===== config.mk =====
export PLATFORM = asap7
export DESIGN_NAME = cache_da_mst
export DESIGN_NICKNAME = d
export VERILOG_FILES = /design/src/rtl/cache_da_mst.sv
export SDC_FILE = /design/constraint.sdc
export NUM_CORES = 1
export LEC_CHECK = 0
export ABC_AREA = 1
export BUFFER_PORTS_ARGS = -buffer_cell BUFx2_ASAP7_75t_R
export CAP_MARGIN = 0
export CELL_PAD_IN_SITES_DETAIL_PLACEMENT = 0
export CELL_PAD_IN_SITES_GLOBAL_PLACEMENT = 1
export CORE_ASPECT_RATIO = 0.6
export CORE_MARGIN = 1
export CORE_UTILIZATION = 37
export CORNER = TC
export CTS_BUF_LIST = BUFx8_ASAP7_75t_R
export CTS_CLUSTER_SIZE = 8
export DETAILED_ROUTE_END_ITERATION = 10
export HOLD_SLACK_MARGIN = 5.0
export PLACE_DENSITY = 0.9
export RECOVER_POWER = 100
export REMOVE_ABC_BUFFERS = 1
export SLEW_MARGIN = 5
export SYNTH_ARGS = -nofsm -noshare
export SYNTH_HDL_FRONTEND = slang
export SYNTH_SLANG_ARGS = --single-unit

===== constraint.sdc =====
# times in ps, capacitances in fF
create_clock -name clk -period 370 [get_ports clk]
set_input_delay 0 -clock clk [delete_from_list [all_inputs] [get_ports clk]]
set_output_delay 0 -clock clk [all_outputs]
set_load 5 [all_outputs]

===== src/rtl/cache_da_mst.sv =====
// cache_da_mst: cache debug-access sweep initiator issuing single-beat OURS ring reads/writes.
// Optional response watchdog enabled by defining CACHE_DA_MST_TIMEOUT_EN.
package oursring_pkg;
    localparam int RING_ADDR_W = 40;
    localparam int RING_DATA_W = 64;
    localparam int RING_TID_W  = 8;

    typedef struct packed {
        logic [RING_TID_W-1:0]  arid;
        logic [RING_ADDR_W-1:0] araddr;
        logic [7:0]             arlen;
        logic [2:0]             arsize;
        logic [1:0]             arburst;
    } oursring_req_if_ar_t;

    typedef struct packed {
        logic [RING_TID_W-1:0]  awid;
        logic [RING_ADDR_W-1:0] awaddr;
        logic [7:0]             awlen;
        logic [2:0]             awsize;
        logic [1:0]             awburst;
    } oursring_req_if_aw_t;

    typedef struct packed {
        logic [RING_DATA_W-1:0]   wdata;
        logic [RING_DATA_W/8-1:0] wstrb;
        logic                     wlast;
    } oursring_req_if_w_t;

    typedef struct packed {
        logic [RING_TID_W-1:0]  rid;
        logic [RING_DATA_W-1:0] rdata;
        logic [1:0]             rresp;
    } oursring_resp_if_r_t;

    typedef struct packed {
        logic [RING_TID_W-1:0] bid;
        logic [1:0]            bresp;
    } oursring_resp_if_b_t;
endpackage

module cache_da_mst
    import oursring_pkg::*;
#(
    parameter int RING_ADDR_WIDTH     = 40,
    parameter int RING_DATA_WIDTH     = 64,
    parameter int TID_WIDTH           = 8,
    parameter int WAY_ID_WIDTH        = 2,
    parameter int DATA_CHUNK_ID_WIDTH = 2,
    parameter int BANK_INDEX_WIDTH    = 9,
    parameter logic [RING_ADDR_WIDTH-1:0] BASE_ADDR = '0,
    parameter int TIMEOUT_CYCLES      = 1024
) (
    input  logic                           clk,
    input  logic                           rst,
    input  logic                           cmd_valid,
    output logic                           cmd_ready,
    input  logic                           cmd_rw,
    input  logic [2:0]                     cmd_target,
    input  logic [WAY_ID_WIDTH-1:0]        cmd_way,
    input  logic [DATA_CHUNK_ID_WIDTH-1:0] cmd_chunk,
    input  logic [BANK_INDEX_WIDTH-1:0]    cmd_index,
    input  logic [15:0]                    cmd_len,
    input  logic [RING_DATA_WIDTH-1:0]     cmd_wdata,
    output logic                           ring_req_if_arvalid,
    input  logic                           ring_req_if_arready,
    output oursring_req_if_ar_t            ring_req_if_ar,
    output logic                           ring_req_if_awvalid,
    input  logic                           ring_req_if_awready,
    output oursring_req_if_aw_t            ring_req_if_aw,
    output logic                           ring_req_if_wvalid,
    input  logic                           ring_req_if_wready,
    output oursring_req_if_w_t             ring_req_if_w,
    input  logic                           ring_resp_if_rvalid,
    output logic                           ring_resp_if_rready,
    input  oursring_resp_if_r_t            ring_resp_if_r,
    input  logic                           ring_resp_if_bvalid,
    output logic                           ring_resp_if_bready,
    input  oursring_resp_if_b_t            ring_resp_if_b,
    output logic                           rsp_valid,
    input  logic                           rsp_ready,
    output logic [RING_DATA_WIDTH-1:0]     rsp_data,
    output logic [1:0]                     rsp_resp,
    output logic                           rsp_last,
    output logic                           busy
);
    localparam int PW = WAY_ID_WIDTH + DATA_CHUNK_ID_WIDTH + BANK_INDEX_WIDTH;

    typedef enum logic [1:0] {IDLE, ADDR, WAIT, OUT} state_e;

    state_e                       state_q;
    logic                         rw_q;
    logic [2:0]                   target_q;
    logic [PW-1:0]                pos_q;
    logic [15:0]                  remain_q;
    logic [RING_DATA_WIDTH-1:0]   wdata_q;
    logic [TID_WIDTH-1:0]         tid_q;
    logic                         arvalid_q, awvalid_q, wvalid_q, rready_q, bready_q;
    logic                         rsp_valid_q, rsp_last_q;
    logic [RING_DATA_WIDTH-1:0]   rsp_data_q;
    logic [1:0]                   rsp_resp_q;
    logic [RING_ADDR_WIDTH-1:0]   addr;
    logic                         r_hit, b_hit, issued;
    logic [1:0]                   hit_resp;

`ifdef CACHE_DA_MST_TIMEOUT_EN
    localparam logic IDLE_RDY = 1'b1;
    localparam int   WD_W     = $clog2(TIMEOUT_CYCLES + 1);
    logic [WD_W-1:0] wdog_q;
`else
    localparam logic IDLE_RDY = 1'b0;
`endif

    assign addr      = BASE_ADDR | RING_ADDR_WIDTH'({target_q, pos_q, 3'b000});
    // A response on either channel only completes the access when its id matches the live tid.
    assign r_hit     = ring_resp_if_rvalid && rready_q && !rw_q && ring_resp_if_r.rid == tid_q;
    assign b_hit     = ring_resp_if_bvalid && bready_q && rw_q && ring_resp_if_b.bid == tid_q;
    assign hit_resp  = r_hit ? ring_resp_if_r.rresp : ring_resp_if_b.bresp;
    assign issued    = (!arvalid_q || ring_req_if_arready) && (!awvalid_q || ring_req_if_awready) &&
                       (!wvalid_q || ring_req_if_wready);
    assign cmd_ready = state_q == IDLE;
    assign busy      = state_q != IDLE;
    assign ring_req_if_arvalid = arvalid_q;
    assign ring_req_if_awvalid = awvalid_q;
    assign ring_req_if_wvalid  = wvalid_q;
    assign ring_resp_if_rready = rready_q;
    assign ring_resp_if_bready = bready_q;
    assign rsp_valid = rsp_valid_q;
    assign rsp_data  = rsp_data_q;
    assign rsp_resp  = rsp_resp_q;
    assign rsp_last  = rsp_last_q;

    always_comb begin
        ring_req_if_ar        = '0;
        ring_req_if_ar.arid   = tid_q;
        ring_req_if_ar.araddr = addr;
        ring_req_if_aw        = '0;
        ring_req_if_aw.awid   = tid_q;
        ring_req_if_aw.awaddr = addr;
        ring_req_if_w         = '0;
        ring_req_if_w.wdata   = wdata_q;
        ring_req_if_w.wstrb   = '1;
        ring_req_if_w.wlast   = 1'b1;
    end

    always_ff @(posedge clk) begin
        if (rst) begin
            state_q     <= IDLE;
            rw_q        <= 1'b0;
            target_q    <= '0;
            pos_q       <= '0;
            remain_q    <= '0;
            wdata_q     <= '0;
            tid_q       <= '0;
            arvalid_q   <= 1'b0;
            awvalid_q   <= 1'b0;
            wvalid_q    <= 1'b0;
            rready_q    <= 1'b0;
            bready_q    <= 1'b0;
            rsp_valid_q <= 1'b0;
            rsp_data_q  <= '0;
            rsp_resp_q  <= '0;
            rsp_last_q  <= 1'b0;
`ifdef CACHE_DA_MST_TIMEOUT_EN
            wdog_q      <= '0;
`endif
        end else begin
            case (state_q)
                IDLE: begin
                    rready_q <= IDLE_RDY;
                    bready_q <= IDLE_RDY;
                    if (cmd_valid) begin
                        rw_q      <= cmd_rw;
                        target_q  <= cmd_target;
                        pos_q     <= {cmd_way, cmd_chunk, cmd_index};
                        remain_q  <= cmd_len;
                        wdata_q   <= cmd_wdata;
                        arvalid_q <= !cmd_rw;
                        awvalid_q <= cmd_rw;
                        wvalid_q  <= cmd_rw;
                        rready_q  <= 1'b0;
                        bready_q  <= 1'b0;
                        state_q   <= ADDR;
                    end
                end
                ADDR: begin
                    if (ring_req_if_arready) arvalid_q <= 1'b0;
                    if (ring_req_if_awready) awvalid_q <= 1'b0;
                    if (ring_req_if_wready) wvalid_q <= 1'b0;
                    if (issued) begin
                        rready_q <= 1'b1;
                        bready_q <= 1'b1;
                        state_q  <= WAIT;
`ifdef CACHE_DA_MST_TIMEOUT_EN
                        wdog_q   <= '0;
`endif
                    end
                end
                WAIT: begin
`ifdef CACHE_DA_MST_TIMEOUT_EN
                    wdog_q <= wdog_q + WD_W'(1);
`endif
                    if (r_hit || b_hit) begin
                        rready_q    <= 1'b0;
                        bready_q    <= 1'b0;
                        rsp_valid_q <= 1'b1;
                        rsp_data_q  <= r_hit ? ring_resp_if_r.rdata : '0;
                        rsp_resp_q  <= hit_resp;
                        rsp_last_q  <= remain_q == 16'd0 || hit_resp != 2'b00;
                        state_q     <= OUT;
                    end
`ifdef CACHE_DA_MST_TIMEOUT_EN
                    else if (wdog_q == WD_W'(TIMEOUT_CYCLES - 1)) begin
                        rready_q    <= 1'b0;
                        bready_q    <= 1'b0;
                        rsp_valid_q <= 1'b1;
                        rsp_data_q  <= '0;
                        rsp_resp_q  <= 2'b10;
                        rsp_last_q  <= 1'b1;
                        state_q     <= OUT;
                    end
`endif
                end
                OUT: begin
                    if (rsp_ready) begin
                        rsp_valid_q <= 1'b0;
                        if (rsp_last_q) begin
                            state_q <= IDLE;
                        end else begin
                            remain_q  <= remain_q - 16'd1;
                            pos_q     <= pos_q + PW'(1);
                            tid_q     <= tid_q + TID_WIDTH'(1);
                            arvalid_q <= !rw_q;
                            awvalid_q <= rw_q;
                            wvalid_q  <= rw_q;
                            state_q   <= ADDR;
                        end
                    end
                end
            endcase
        end
    end
endmodule

== Word level (Yosys, flattened, before mapping) ==
Index checks and enable logic that the tools add are counted.

* Div/mod/pow operators: 0
* Shift-type cells: 0
* $add $sub $neg: 3
* Order comparisons: 0
* Equal/unequal tests: 13
* Reductions and logical operators: 36
* Multiply operators: 0
* Bitwise operators: 1
* Multiplexer cells: 34

{| class="wikitable"
|+ Operator list
! kind !! count
|-
| 64-bit 2-to-1 mux || 1
|-
| 16-bit 2-to-1 mux || 3
|-
| 13-bit 2-to-1 mux || 3
|-
| 16-bit case mux with 2 select lines || 1
|-
| 13-bit case mux with 2 select lines || 1
|-
| 8-bit == test || 2
|-
| 16-bit zero test || 1
|-
| 2-bit != test (second input constant) || 8
|-
| 16-bit by 1-bit subtractor with 16-bit output (second input constant) || 1
|-
| 5-bit AND reduction || 3
|-
| 1-bit 2-to-1 mux || 14
|-
| 13-bit by 1-bit adder with 13-bit output (second input constant) || 1
|-
| 1-bit case mux with 3 select lines || 4
|-
| 2-bit 2-to-1 mux || 5
|-
| 3-bit AND reduction || 3
|-
| 8-bit by 1-bit adder with 8-bit output (second input constant) || 1
|-
| 1-bit logical AND || 8
|-
| 2-bit case mux with 4 select lines || 1
|-
| 4-bit AND reduction || 2
|-
| 2-bit nonzero test || 4
|-
| 3-bit nonzero test || 2
|-
| 1-bit zero test || 5
|-
| 1-bit logical OR || 5
|-
| 2-bit == test (second input constant) || 2
|-
| 5 further kinds || 6
|}

* Memories kept: 0
* Latch bits: 0
* Bits in registers: 179
* Bits in read-only memories: 0
* Bits in writable memories: 0
* Output and inout port bits: 270

== Longest topological paths before layout ==
Gate-level depths: netlist of the first run.

* Depth after elaboration: 6
* Gate-level depth with buffers: 11
* Depth with buffers taken out: 9

== Least setup slack after synthesis of the first run ==
No wires, ideal clock.

* Path kind: register -> register
* Start: reg tid_q[6]
* End: reg rsp_data_q[14], in the netlist rsp_data[14]
* Required time: 352.0 ps
* Period minus slack after synthesis: 288.6 ps
* Setup slack: 81.4 ps
* Buffers on the path: 2
* Cell stages (with the launch flop): 11
* Data arrival time: 270.7 ps
* Cells stage by stage: DFFHQNx1 XNOR2x2 NOR2x1 NAND2x1 NOR3x1 NOR2x1 NOR2x1 BUFx6f BUFx6f NOR2x1 OA21x2

* Longest elaborated chain between the ends: 4

{| class="wikitable"
|+ RTL lines
! item !! RTL line !! RTL
|-
| start, declared || 97 || <nowiki>logic [TID_WIDTH-1:0] tid_q;</nowiki>
|-
| start signal, assigned || 232 || <nowiki>tid_q <= tid_q + TID_WIDTH'(1);</nowiki>
|-
| 8-bit == test, on equally long branches || 116, 117 ||
|-
| 1-bit logical AND, on equally long branches || 116, 117 ||
|-
| 1-bit logical OR || 203 || <nowiki>if (r_hit || b_hit) begin</nowiki>
|-
| 2-bit AND reduction (no line) || - ||
|-
| end signal, assigned || 207 || <nowiki>rsp_data_q <= r_hit ? ring_resp_if_r.rdata : '0;</nowiki>
|-
| end, declared || 100 || <nowiki>logic [RING_DATA_WIDTH-1:0] rsp_data_q;</nowiki>
|}

Several ways; a longest one is shown, not always the timed one.
A chain may end at the register's enable or synchronous reset.

== Final worst setup path of the first run ==
* Start: reg tid_q[6]
* End: reg rsp_data_q[33], in the netlist rsp_data[33]

Same word-level chain as after synthesis.

==> results.yml, run 1 <==
run_status:
  outcome: "finished clean"
cts:
  htreeDepth: 4
  cts_tree: "built"
  ctsRootBufferMaster: "BUFx8"
  cts.sinks: 179
  path_clk_slew_ps: 20
  clock_path_buffers: 2
  postCtsSetupBuffers: 0
  clk_latency_ps: 67
  cts_buffers: 17
detailed_routing:
  ant_nets: 0
  wl_per_cell_um: 2.045
  wirelength_um: 4172
  drcViolationCount: 0
  drt_iter0_drc: 284
  via_per_inst: 6.533
  first_pass_iters: 4
  num_vias: 13330
floorplanning:
  start_util_pct: 37.91
  rows: 54
  num_io_pins: 460
  core_area_um2: 361.4
  die_h_um: 16.91
  dieArea_um2: 453.7
  die_x_um: 26.84
timing:
  fmax_mhz: 2728
  worst_clock_skew_ps: 5.060
  finalHoldViolCount: 0
  worst_pin_slew_ps: 287.1
  slew_viol_final: 0
  fin_crit_ps: 366.5
  finalSetupViolCount: 0
  rsz0062_at_grt: "no"
  maxSlewHeadroom_pct: 10.27
  period_share_pct: 99.06
min_path:
  min_to: "ring_req_if_awvalid"
  hold_path.class: "primary input to flop"
  hp-start: "ring_req_if_awready"
  min_path_cells: 5
setup_path:
  cp.arrival_ps: 419
  critPathLaunch: "tid_q[6]"
  crit_fanout: 64
  cp.required_ps: 423
  crit_type: "flop to flop"
  r2r_start: "tid_q[6]"
  cp-start-kind: "flop"
  r2r_end: "rsp_data[33]"
  r2r_slack_ps: 3
  r2r_cells: 9
  end_kind: "flop"
synthesis:
  synth_area_um2: 137.0
  synthFlopType: "DFFHQNx1"
  yosysWarnings: 1
  yosysSeqAreaShare_pct: 38.10
  synth_common_cells: "INVx1, DFFHQNx1, BUFx2"
  yosysMostFrequentCell: "INVx1"
  yosysUniqueCellTypes: 35
  yosysTopAreaCellShare_pct: 38.10
  avgSynthCellArea_um2: 0.1166
  yosys.area.top_type: "DFFHQNx1"
  synth_seq_cells: 179
  synthCells: 1175
  async_flop_share_pct: 0
  ys_top_cells_by_area: "DFFHQNx1, BUFx2, NOR2x1"
layout:
  postLayoutCellArea_um2: 195.9
  area.growth.synth_to_final_pct: 43.00
  n_antenna_cell: 0
  drive_gt1_share_pct: 54.50
  layout.cells.non_filler: 2040
  nNetsFinal: 2110
place:
  dp_hpwl_um: 2725
  post-place-cells: 1572
  placed_cell_area_um2: 158.8
  io_buffers: 376
  gp_congestion: 0.5809
grt:
  grt_max_degree: 70
  grt_usage_pct: 10.33
  grt_pass1_vias: 11980
  grt-ovfl-total: 0
  grt_pass1_wl_um: 6021
pwr:
  powerDensity_mw_per_mm2: 12470
  p_leak_nw: 183.2
  finalPower_mw: 2.443
  peakVddDrop_mv: 3.946
run:
  cap_violations: 0
[flip-flops by register name, indices dropped and copies added, names as in the netlist]
| signal | count |
|---|---|
| wdata_q | 64 |
| rsp_last | 1 |
| ring_req_if_awvalid | 1 |
| ring_resp_if_bready | 1 |
| rsp_valid | 1 |
| ring_req_if_arvalid | 1 |
| ring_req_if_wvalid | 1 |
| pos_q | 13 |
| state_q | 2 |
| target_q | 3 |
| rw_q | 1 |
| remain_q | 16 |
| rsp_resp | 2 |
| tid_q | 8 |
| rsp_data | 64 |
[power breakdown]
group	total (mW)	internal, mW	switching, mW
clock network	0.427	0.193	0.235
registers	0.832	0.772	0.0609
logic	1.18	0.461	0.721
[worst max-delay path by stage]
stage,end,slack (ps),depth (start not counted)
after floorplan,rsp_resp[0],-446,9
after global placement,pos_q[11],22,9
after detailed placement,pos_q[11],13,9
after CTS,remain_q[3],6,9
after global routing,rsp_data[7],5,9
final,rsp_data[33],3,9
[layout make-up]
class,count,area [µm²]
Multi-Input combinational cell,615,61.89
Clock inverter,12,1.997
Tap cell,108,3.149
Clock buffer,19,3.324
Tie cell,83,3.630
Timing Repair Buffer,828,60.94
Fill cell,1716,165.5
Inverter,196,8.704
Sequential cell,179,52.25
[metal layers]
| layer | routed length [µm] | global-route usage, % | vias to the layer above |
|---|---|---|---|
| M1 | - | - | 5088 |
| M2 | 1402 | 21.79 | 6739 |
| M3 | 1887 | 18.87 | 1130 |
| M4 | 549 | 5.323 | 365 |
| M5 | 331 | 4.996 | 6 |
| M6 | 0 | 0 | 0 |
| M7 | 0 | 0 | - |
[placed cells by master, fill, tap and decap left out, types with 6 or more instances in the layout]
| cell type | synthesis | routed |
|---|---|---|
| AND2x2 | 8 | 9 |
| DFFHQNx1 | 179 | 175 |
| AO21x1 | 37 | 37 |
| OA211x2 | 74 | 74 |
| INVx1 | 192 | 191 |
| OR3x1 | 76 | 76 |
| AOI21x1 | 31 | 31 |
| BUFx8 | 0 | 19 |
| NAND2x1 | 47 | 47 |
| OAI21x1 | 24 | 24 |
| OA21x2 | 85 | 85 |
| NAND3x1 | 7 | 7 |
| TIEHIx1 | 1 | 9 |
| TIELOx1 | 1 | 74 |
| BUFx2 | 169 | 815 |
| AND3x1 | 82 | 82 |
| XOR2x2 | 9 | 9 |
| NOR2x1 | 103 | 103 |
| BUFx6f | 9 | 6 |
[through the flow]
stage	worst slack (ps)	utilization (%)	hold WS, ps	setup TNS [ps]
6_report	3.475	54.21	6.935	0
5_1_grt	5.032	54.21	5.569	0
4_1_cts	5.696	51.90	-21.48	0
3_5_place_dp	12.91	43.95	28.40	0
3_3_place_gp	21.59	43.95	26.76	0
2_1_floorplan	-446.2	-	-5.291	-33122
[timing repair]
item / in CTS / in global routing
hold endpoints to repair: 173 / 67
hold buffers: 321 / 116
setup endpoints to repair: 0 / 38
resized for setup: 0 / 5
[critical path, stage by stage, from the launching register on]
cell and delay [ps]:
DFFHQNx2 72, XNOR2x2 43, NOR2x1 12, NAND2x1 14
NOR3x1 17, BUFx5 44, AND3x1 48, BUFx2 19
OA21x2 19, BUFx2 18
[cell families (layout without fill, tap and decap cells)]
logic type | after synthesis | count (layout) | share of synthesized area (%)
DFF | 179 | 179 | 38.10
AOI/OAI and AO/OA | 264 | 264 | 21.16
buffers and inverters | 379 | 1055 | 16.61
and+or+nand+nor | 334 | 334 | 22.04
xor gates and xnor gates | 17 | 17 | 2.022
other | 2 | 83 | 0.06386
No activity file was read; power rests on OpenSTA's default activity.
==> run 2: changes to the inputs <==
--- a/config.mk
+++ b/config.mk
@@ -18,7 +18,7 @@
 export CTS_CLUSTER_SIZE = 8
 export DETAILED_ROUTE_END_ITERATION = 10
 export HOLD_SLACK_MARGIN = 5.0
-export PLACE_DENSITY = 0.9
+export PLACE_DENSITY = 0.91
 export RECOVER_POWER = 100
 export REMOVE_ABC_BUFFERS = 1
 export SLEW_MARGIN = 5
==> run 2 against run 1 <==
Effect of this change: hold slack got worse by 0.64 ps; die area unchanged; setup slack improved by 9.7 ps; clock power decreased by 2%; flip-flop and latch count unchanged; cell count about the same; fmax increased by 2.7%; via count decreased by 0.86%; critical path type unchanged.
==> results.yml, run 2 (same netlist as run 1, synthesis figures left out) <==
pwr:
  p_leak_nw: 183.2
  peakVddDrop_mv: 5.173
  finalPower_mw: 2.445
  powerDensity_mw_per_mm2: 12500
setup_path:
  end_kind: "flop"
  cp.required_ps: 423
  cp.arrival_ps: 410
  crit_fanout: 13
  r2r_slack_ps: 13
  r2r_cells: 11
  cp-start-kind: "flop"
  crit_type: "flop to flop"
grt:
  grt_pass1_wl_um: 6017
  grt_max_degree: 70
  grt_pass1_vias: 11960
  grt-ovfl-total: 0
  grt_usage_pct: 10.30
cts:
  clock_path_buffers: 2
  ctsRootBufferMaster: "BUFx8"
  htreeDepth: 4
  cts.sinks: 179
  cts_buffers: 17
  cts_tree: "built"
  clk_latency_ps: 66
  path_clk_slew_ps: 18
layout:
  n_antenna_cell: 0
  layout_common_cells: "BUFx2, INVx1, DFFHQNx1"
  final_common_cell: "BUFx2"
  postLayoutCellArea_um2: 195.7
  seqCellArea_um2: 52.23
  nFillCells: 1721
  multi_input_area_um2: 61.95
  nNetsFinal: 2111
  area.growth.synth_to_final_pct: 42.83
  drive_gt1_share_pct: 54.32
  layout.cells.non_filler: 2041
place:
  post-place-cells: 1577
  dp_hpwl_um: 2766
  placed_cell_area_um2: 159.2
  io_buffers: 376
  gp_congestion: 0.5783
floorplanning:
  rows: 54
  start_util_pct: 37.91
  num_io_pins: 460
  die_h_um: 16.91
  dieArea_um2: 453.7
  core_area_um2: 361.4
  die_x_um: 26.84
timing:
  fin_crit_ps: 356.9
  finalHoldViolCount: 0
  maxSlewHeadroom_pct: 16.17
  fmax_mhz: 2802
  fin_tns_setup_ps: 0
  finalSetupViolCount: 0
  rsz0062_at_grt: "no"
  slew_viol_final: 0
  worst_clock_skew_ps: 5.181
  period_share_pct: 96.45
  worst_pin_slew_ps: 268.3
detailed_routing:
  num_vias: 13210
  drt_iter0_drc: 292
  wl_m2_um: 1388
  via_per_inst: 6.474
  wl_m4_um: 547
  ant_nets: 0
  first_pass_iters: 4
  wirelength_um: 4133
  wl_per_cell_um: 2.025
  wl_m3_um: 1874
  drcViolationCount: 0
min_path:
  hold_path.class: "primary input to flop"
  min_path_cells: 6
run:
  cap_violations: 0
run_status:
  outcome: "finished clean"
## run 2: per-stage QoR
stage	util, %	hold WS (ps)	setup slack, ps
2_1_floorplan	-	-5.291	-446.2
3_3_place_gp	44.04	27.03	28.03
3_5_place_dp	44.04	27.76	22.56
4_1_cts	51.95	-21.03	3.208
5_1_grt	54.14	5.068	2.323
6_report	54.14	6.294	13.13
## run 2: critical path, cell delays in order (launching register included)
cell and delay (ps):
DFFHQNx2 82, AND2x4 33, NAND2x1 11, OA21x2 34, INVx3 16, NOR2x2 36, BUFx3 39, OAI21x1 13
BUFx2 21, AO21x1 23, AOI21x1 11, BUFx2 23
## run 2: path summary, 6_finish.rpt
check | start | to
setup / recovery | state_q[0] | pos_q[4]
setup reg to reg | state_q[0] | pos_q[4]
hold / removal | cmd_len[15] | remain_q[15]
hold reg to reg | remain_q[5] | remain_q[5]
## run 2: layer usage
metal | GRT usage, % | up-vias
M7 | 0 | -
M6 | 0 | 0
M5 | 4.390 | 2
M4 | 5.391 | 345
M3 | 19.42 | 1104
M2 | 21.49 | 6673
M1 | - | 5090
## run 2: what timing repair did
item,in CTS,in global routing
hold buffers,323,110
setup buffers,0,0
gates resized for setup,0,3
endpoints found under the setup margin,0,4
hold endpoints to repair,174,60
## run 2: layout make-up
cell class,instances,area share (%)
Tap cell,108,1.610
Sequential cell,179,26.69
Multi-Input combinational cell,615,31.66
Clock inverter,13,0.9612
Clock buffer,18,1.610
Timing Repair Buffer,829,31.17
Tie cell,83,1.855
Inverter,196,4.441
## run 2: power by group
part           total, mW  leakage [nW]  switching (mW)  internal (mW)
clock network      0.417          5.81           0.232          0.185
logic               1.19           137           0.725          0.469
registers          0.835          40.0          0.0627          0.772
total               2.45           183            1.02           1.43
==> run 3: changes to the inputs <==
--- a/config.mk
+++ b/config.mk
@@ -20,7 +20,6 @@
 export HOLD_SLACK_MARGIN = 5.0
 export PLACE_DENSITY = 0.91
 export RECOVER_POWER = 100
-export REMOVE_ABC_BUFFERS = 1
 export SLEW_MARGIN = 5
 export SYNTH_ARGS = -nofsm -noshare
 export SYNTH_HDL_FRONTEND = slang
==> constraint.sdc (replaced) <==
# times in ps, capacitances in fF
create_clock -name clk -period 410 [get_ports clk]
set_input_delay 0 -clock clk [delete_from_list [all_inputs] [get_ports clk]]
set_output_delay 0 -clock clk [all_outputs]
set_load 5 [all_outputs]
==> run 3 against run 2 <==
Effect of this change: hold slack got worse by 0.36 ps; non-clock buffer count fell by 14; first-iteration DRC count fell by 14%; routed wire length is the same; global-route usage is 0.12 points higher; critical path type unchanged; largest power group unchanged.
==> results.yml, run 3 (same netlist as run 1, synthesis figures left out) <==
timing:
  fin_crit_ps: 392.4
  fin_tns_setup_ps: 0
  worst_clock_skew_ps: 6.263
  finalSetupViolCount: 0
  rsz0062_at_grt: "no"
  period_share_pct: 95.71
  finalHoldViolCount: 0
  setup_ws_ps: 17.60
  worst_pin_slew_ps: 250.8
  fmax_mhz: 2548
  slew_viol_final: 0
  maxSlewHeadroom_pct: 21.64
cts:
  cts_hold_buf: 322
  clk_latency_ps: 67
  cts.sinks: 179
  cts_tree: "built"
  cts.repair.resized: 0
  cts_buffers: 17
  ctsRootBufferMaster: "BUFx8"
  path_clk_slew_ps: 19
  postCtsSetupBuffers: 0
  htreeDepth: 4
  clock_path_buffers: 2
layout:
  nNetsFinal: 2097
  n_antenna_cell: 0
  drive_gt1_share_pct: 53.99
  final_util_pct: 53.82
  area.growth.synth_to_final_pct: 41.96
  layout.cells.non_filler: 2027
  final_common_cell: "BUFx2"
  layout_common_cells: "BUFx2, INVx1, DFFHQNx1"
min_path:
  hold_path.class: "primary input to flop"
  min_path_cells: 5
  min_to: "ring_req_if_awvalid"
  hp-start: "ring_req_if_awready"
detailed_routing:
  num_vias: 13170
  wl_per_cell_um: 2.039
  maxUsedRoutingLayer: "M5"
  drcViolationCount: 0
  first_pass_iters: 4
  wl_m3_um: 1887
  wl_m2_um: 1444
  ant_nets: 0
  wirelength_um: 4133
  drt_iter0_drc: 251
  wl_m4_um: 492
  via_per_inst: 6.499
floorplanning:
  core_area_um2: 361.4
  die_h_um: 16.91
  rows: 54
  num_io_pins: 460
  die_x_um: 26.84
  start_util_pct: 37.91
  dieArea_um2: 453.7
grt:
  grt_pass1_vias: 11930
  grt_max_degree: 99
  grt_pass1_wl_um: 6070
  grt-ovfl-total: 0
  grt_usage_pct: 10.43
setup_path:
  cp-start-kind: "flop"
  cp.arrival_ps: 455
  r2r_start: "state_q[0]"
  r2r_slack_ps: 18
  crit_fanout: 24
  cp.required_ps: 473
  r2r_end: "pos_q[4]"
  end_kind: "flop"
  crit_type: "flop to flop"
  r2r_cells: 10
place:
  gp_congestion: 0.5669
  post-place-cells: 1572
  dp_hpwl_um: 2766
  dp_slack_ps: 40.92
  io_buffers: 376
pwr:
  powerDensity_mw_per_mm2: 11200
  peakVddDrop_mv: 4.679
  p_leak_nw: 181.5
run:
  cap_violations: 0
run_status:
  outcome: "finished clean"
-- run 3: cell count changes in the layout (fill, tap and decap cells not counted) --
cell          delta
INVx6            -2
INVx2            +1
INVx1            -2
INVx4            +1
BUFx6f           -2
CKINVDCx5p33     +1
BUFx10           +1
CKINVDCx6p67     -1
INVx5            +1
INVx3            +1
DFFHQNx2         -2
BUFx3            -6
DFFHQNx1         +2
BUFx2            -7
-- run 3: final cells by class --
| cell class | instances | area [µm²] |
|---|---|---|
| fill | 1712 | 166.9 |
| clock inverter | 13 | 1.852 |
| clock buffer | 18 | 3.149 |
| tap | 108 | 3.149 |
| inverter | 196 | 8.690 |
| timing repair buffer | 815 | 59.87 |
| multi-input combinational | 615 | 61.95 |
| tie | 83 | 3.630 |
| sequential | 179 | 52.20 |
-- run 3: where the power goes --
part	switching, mW	internal, mW	total [mW]	leakage (nW)
Sequential	0.0563	0.696	0.752	39.9
Clock	0.210	0.166	0.377	5.77
Combinational	0.644	0.405	1.05	136
Total	0.911	1.27	2.18	181
-- run 3: layer usage --
| metal | global-route usage, % | up-vias |
|---|---|---|
| M6 | 0 | 0 |
| M7 | 0 | - |
| M5 | 4.770 | 0 |
| M1 | - | 5061 |
| M2 | 23.06 | 6667 |
| M4 | 4.020 | 352 |
| M3 | 19.42 | 1093 |
-- run 3: critical path: stages, from the launching register on --
cell and delay (ps):
DFFHQNx1 86, AND2x4 38, NAND2x1 12, OA21x2 34, INVx3 16, NOR2x2 43, INVx3 56, AO21x1 40
NAND2x1 15, AOI21x1 11, BUFx2 25
-- run 3: per-stage QoR --
stage | hold WS [ps] | area [µm²] | total power, mW
after floorplan | 8.145 | 140.5 | 1.589
after global placement | 27.47 | 158.7 | 1.739
after detailed placement | 29.11 | 158.7 | 1.743
after CTS | -20.79 | 187.2 | 2.162
after global routing | 5.630 | 194.5 | 2.247
final | 5.934 | 194.5 | 2.178
-- run 3: worst max-delay path by stage --
stage / from / end / slack [ps] / cells past startpoint
after floorplan: tid_q[6] / rsp_data[14] / 121 / 10
after global placement: state_q[0] / pos_q[11] / 50 / 9
after detailed placement: state_q[0] / pos_q[11] / 41 / 9
after CTS: state_q[0] / pos_q[4] / 24 / 10
after global routing: state_q[0] / pos_q[4] / 5 / 10
final: state_q[0] / pos_q[4] / 18 / 10
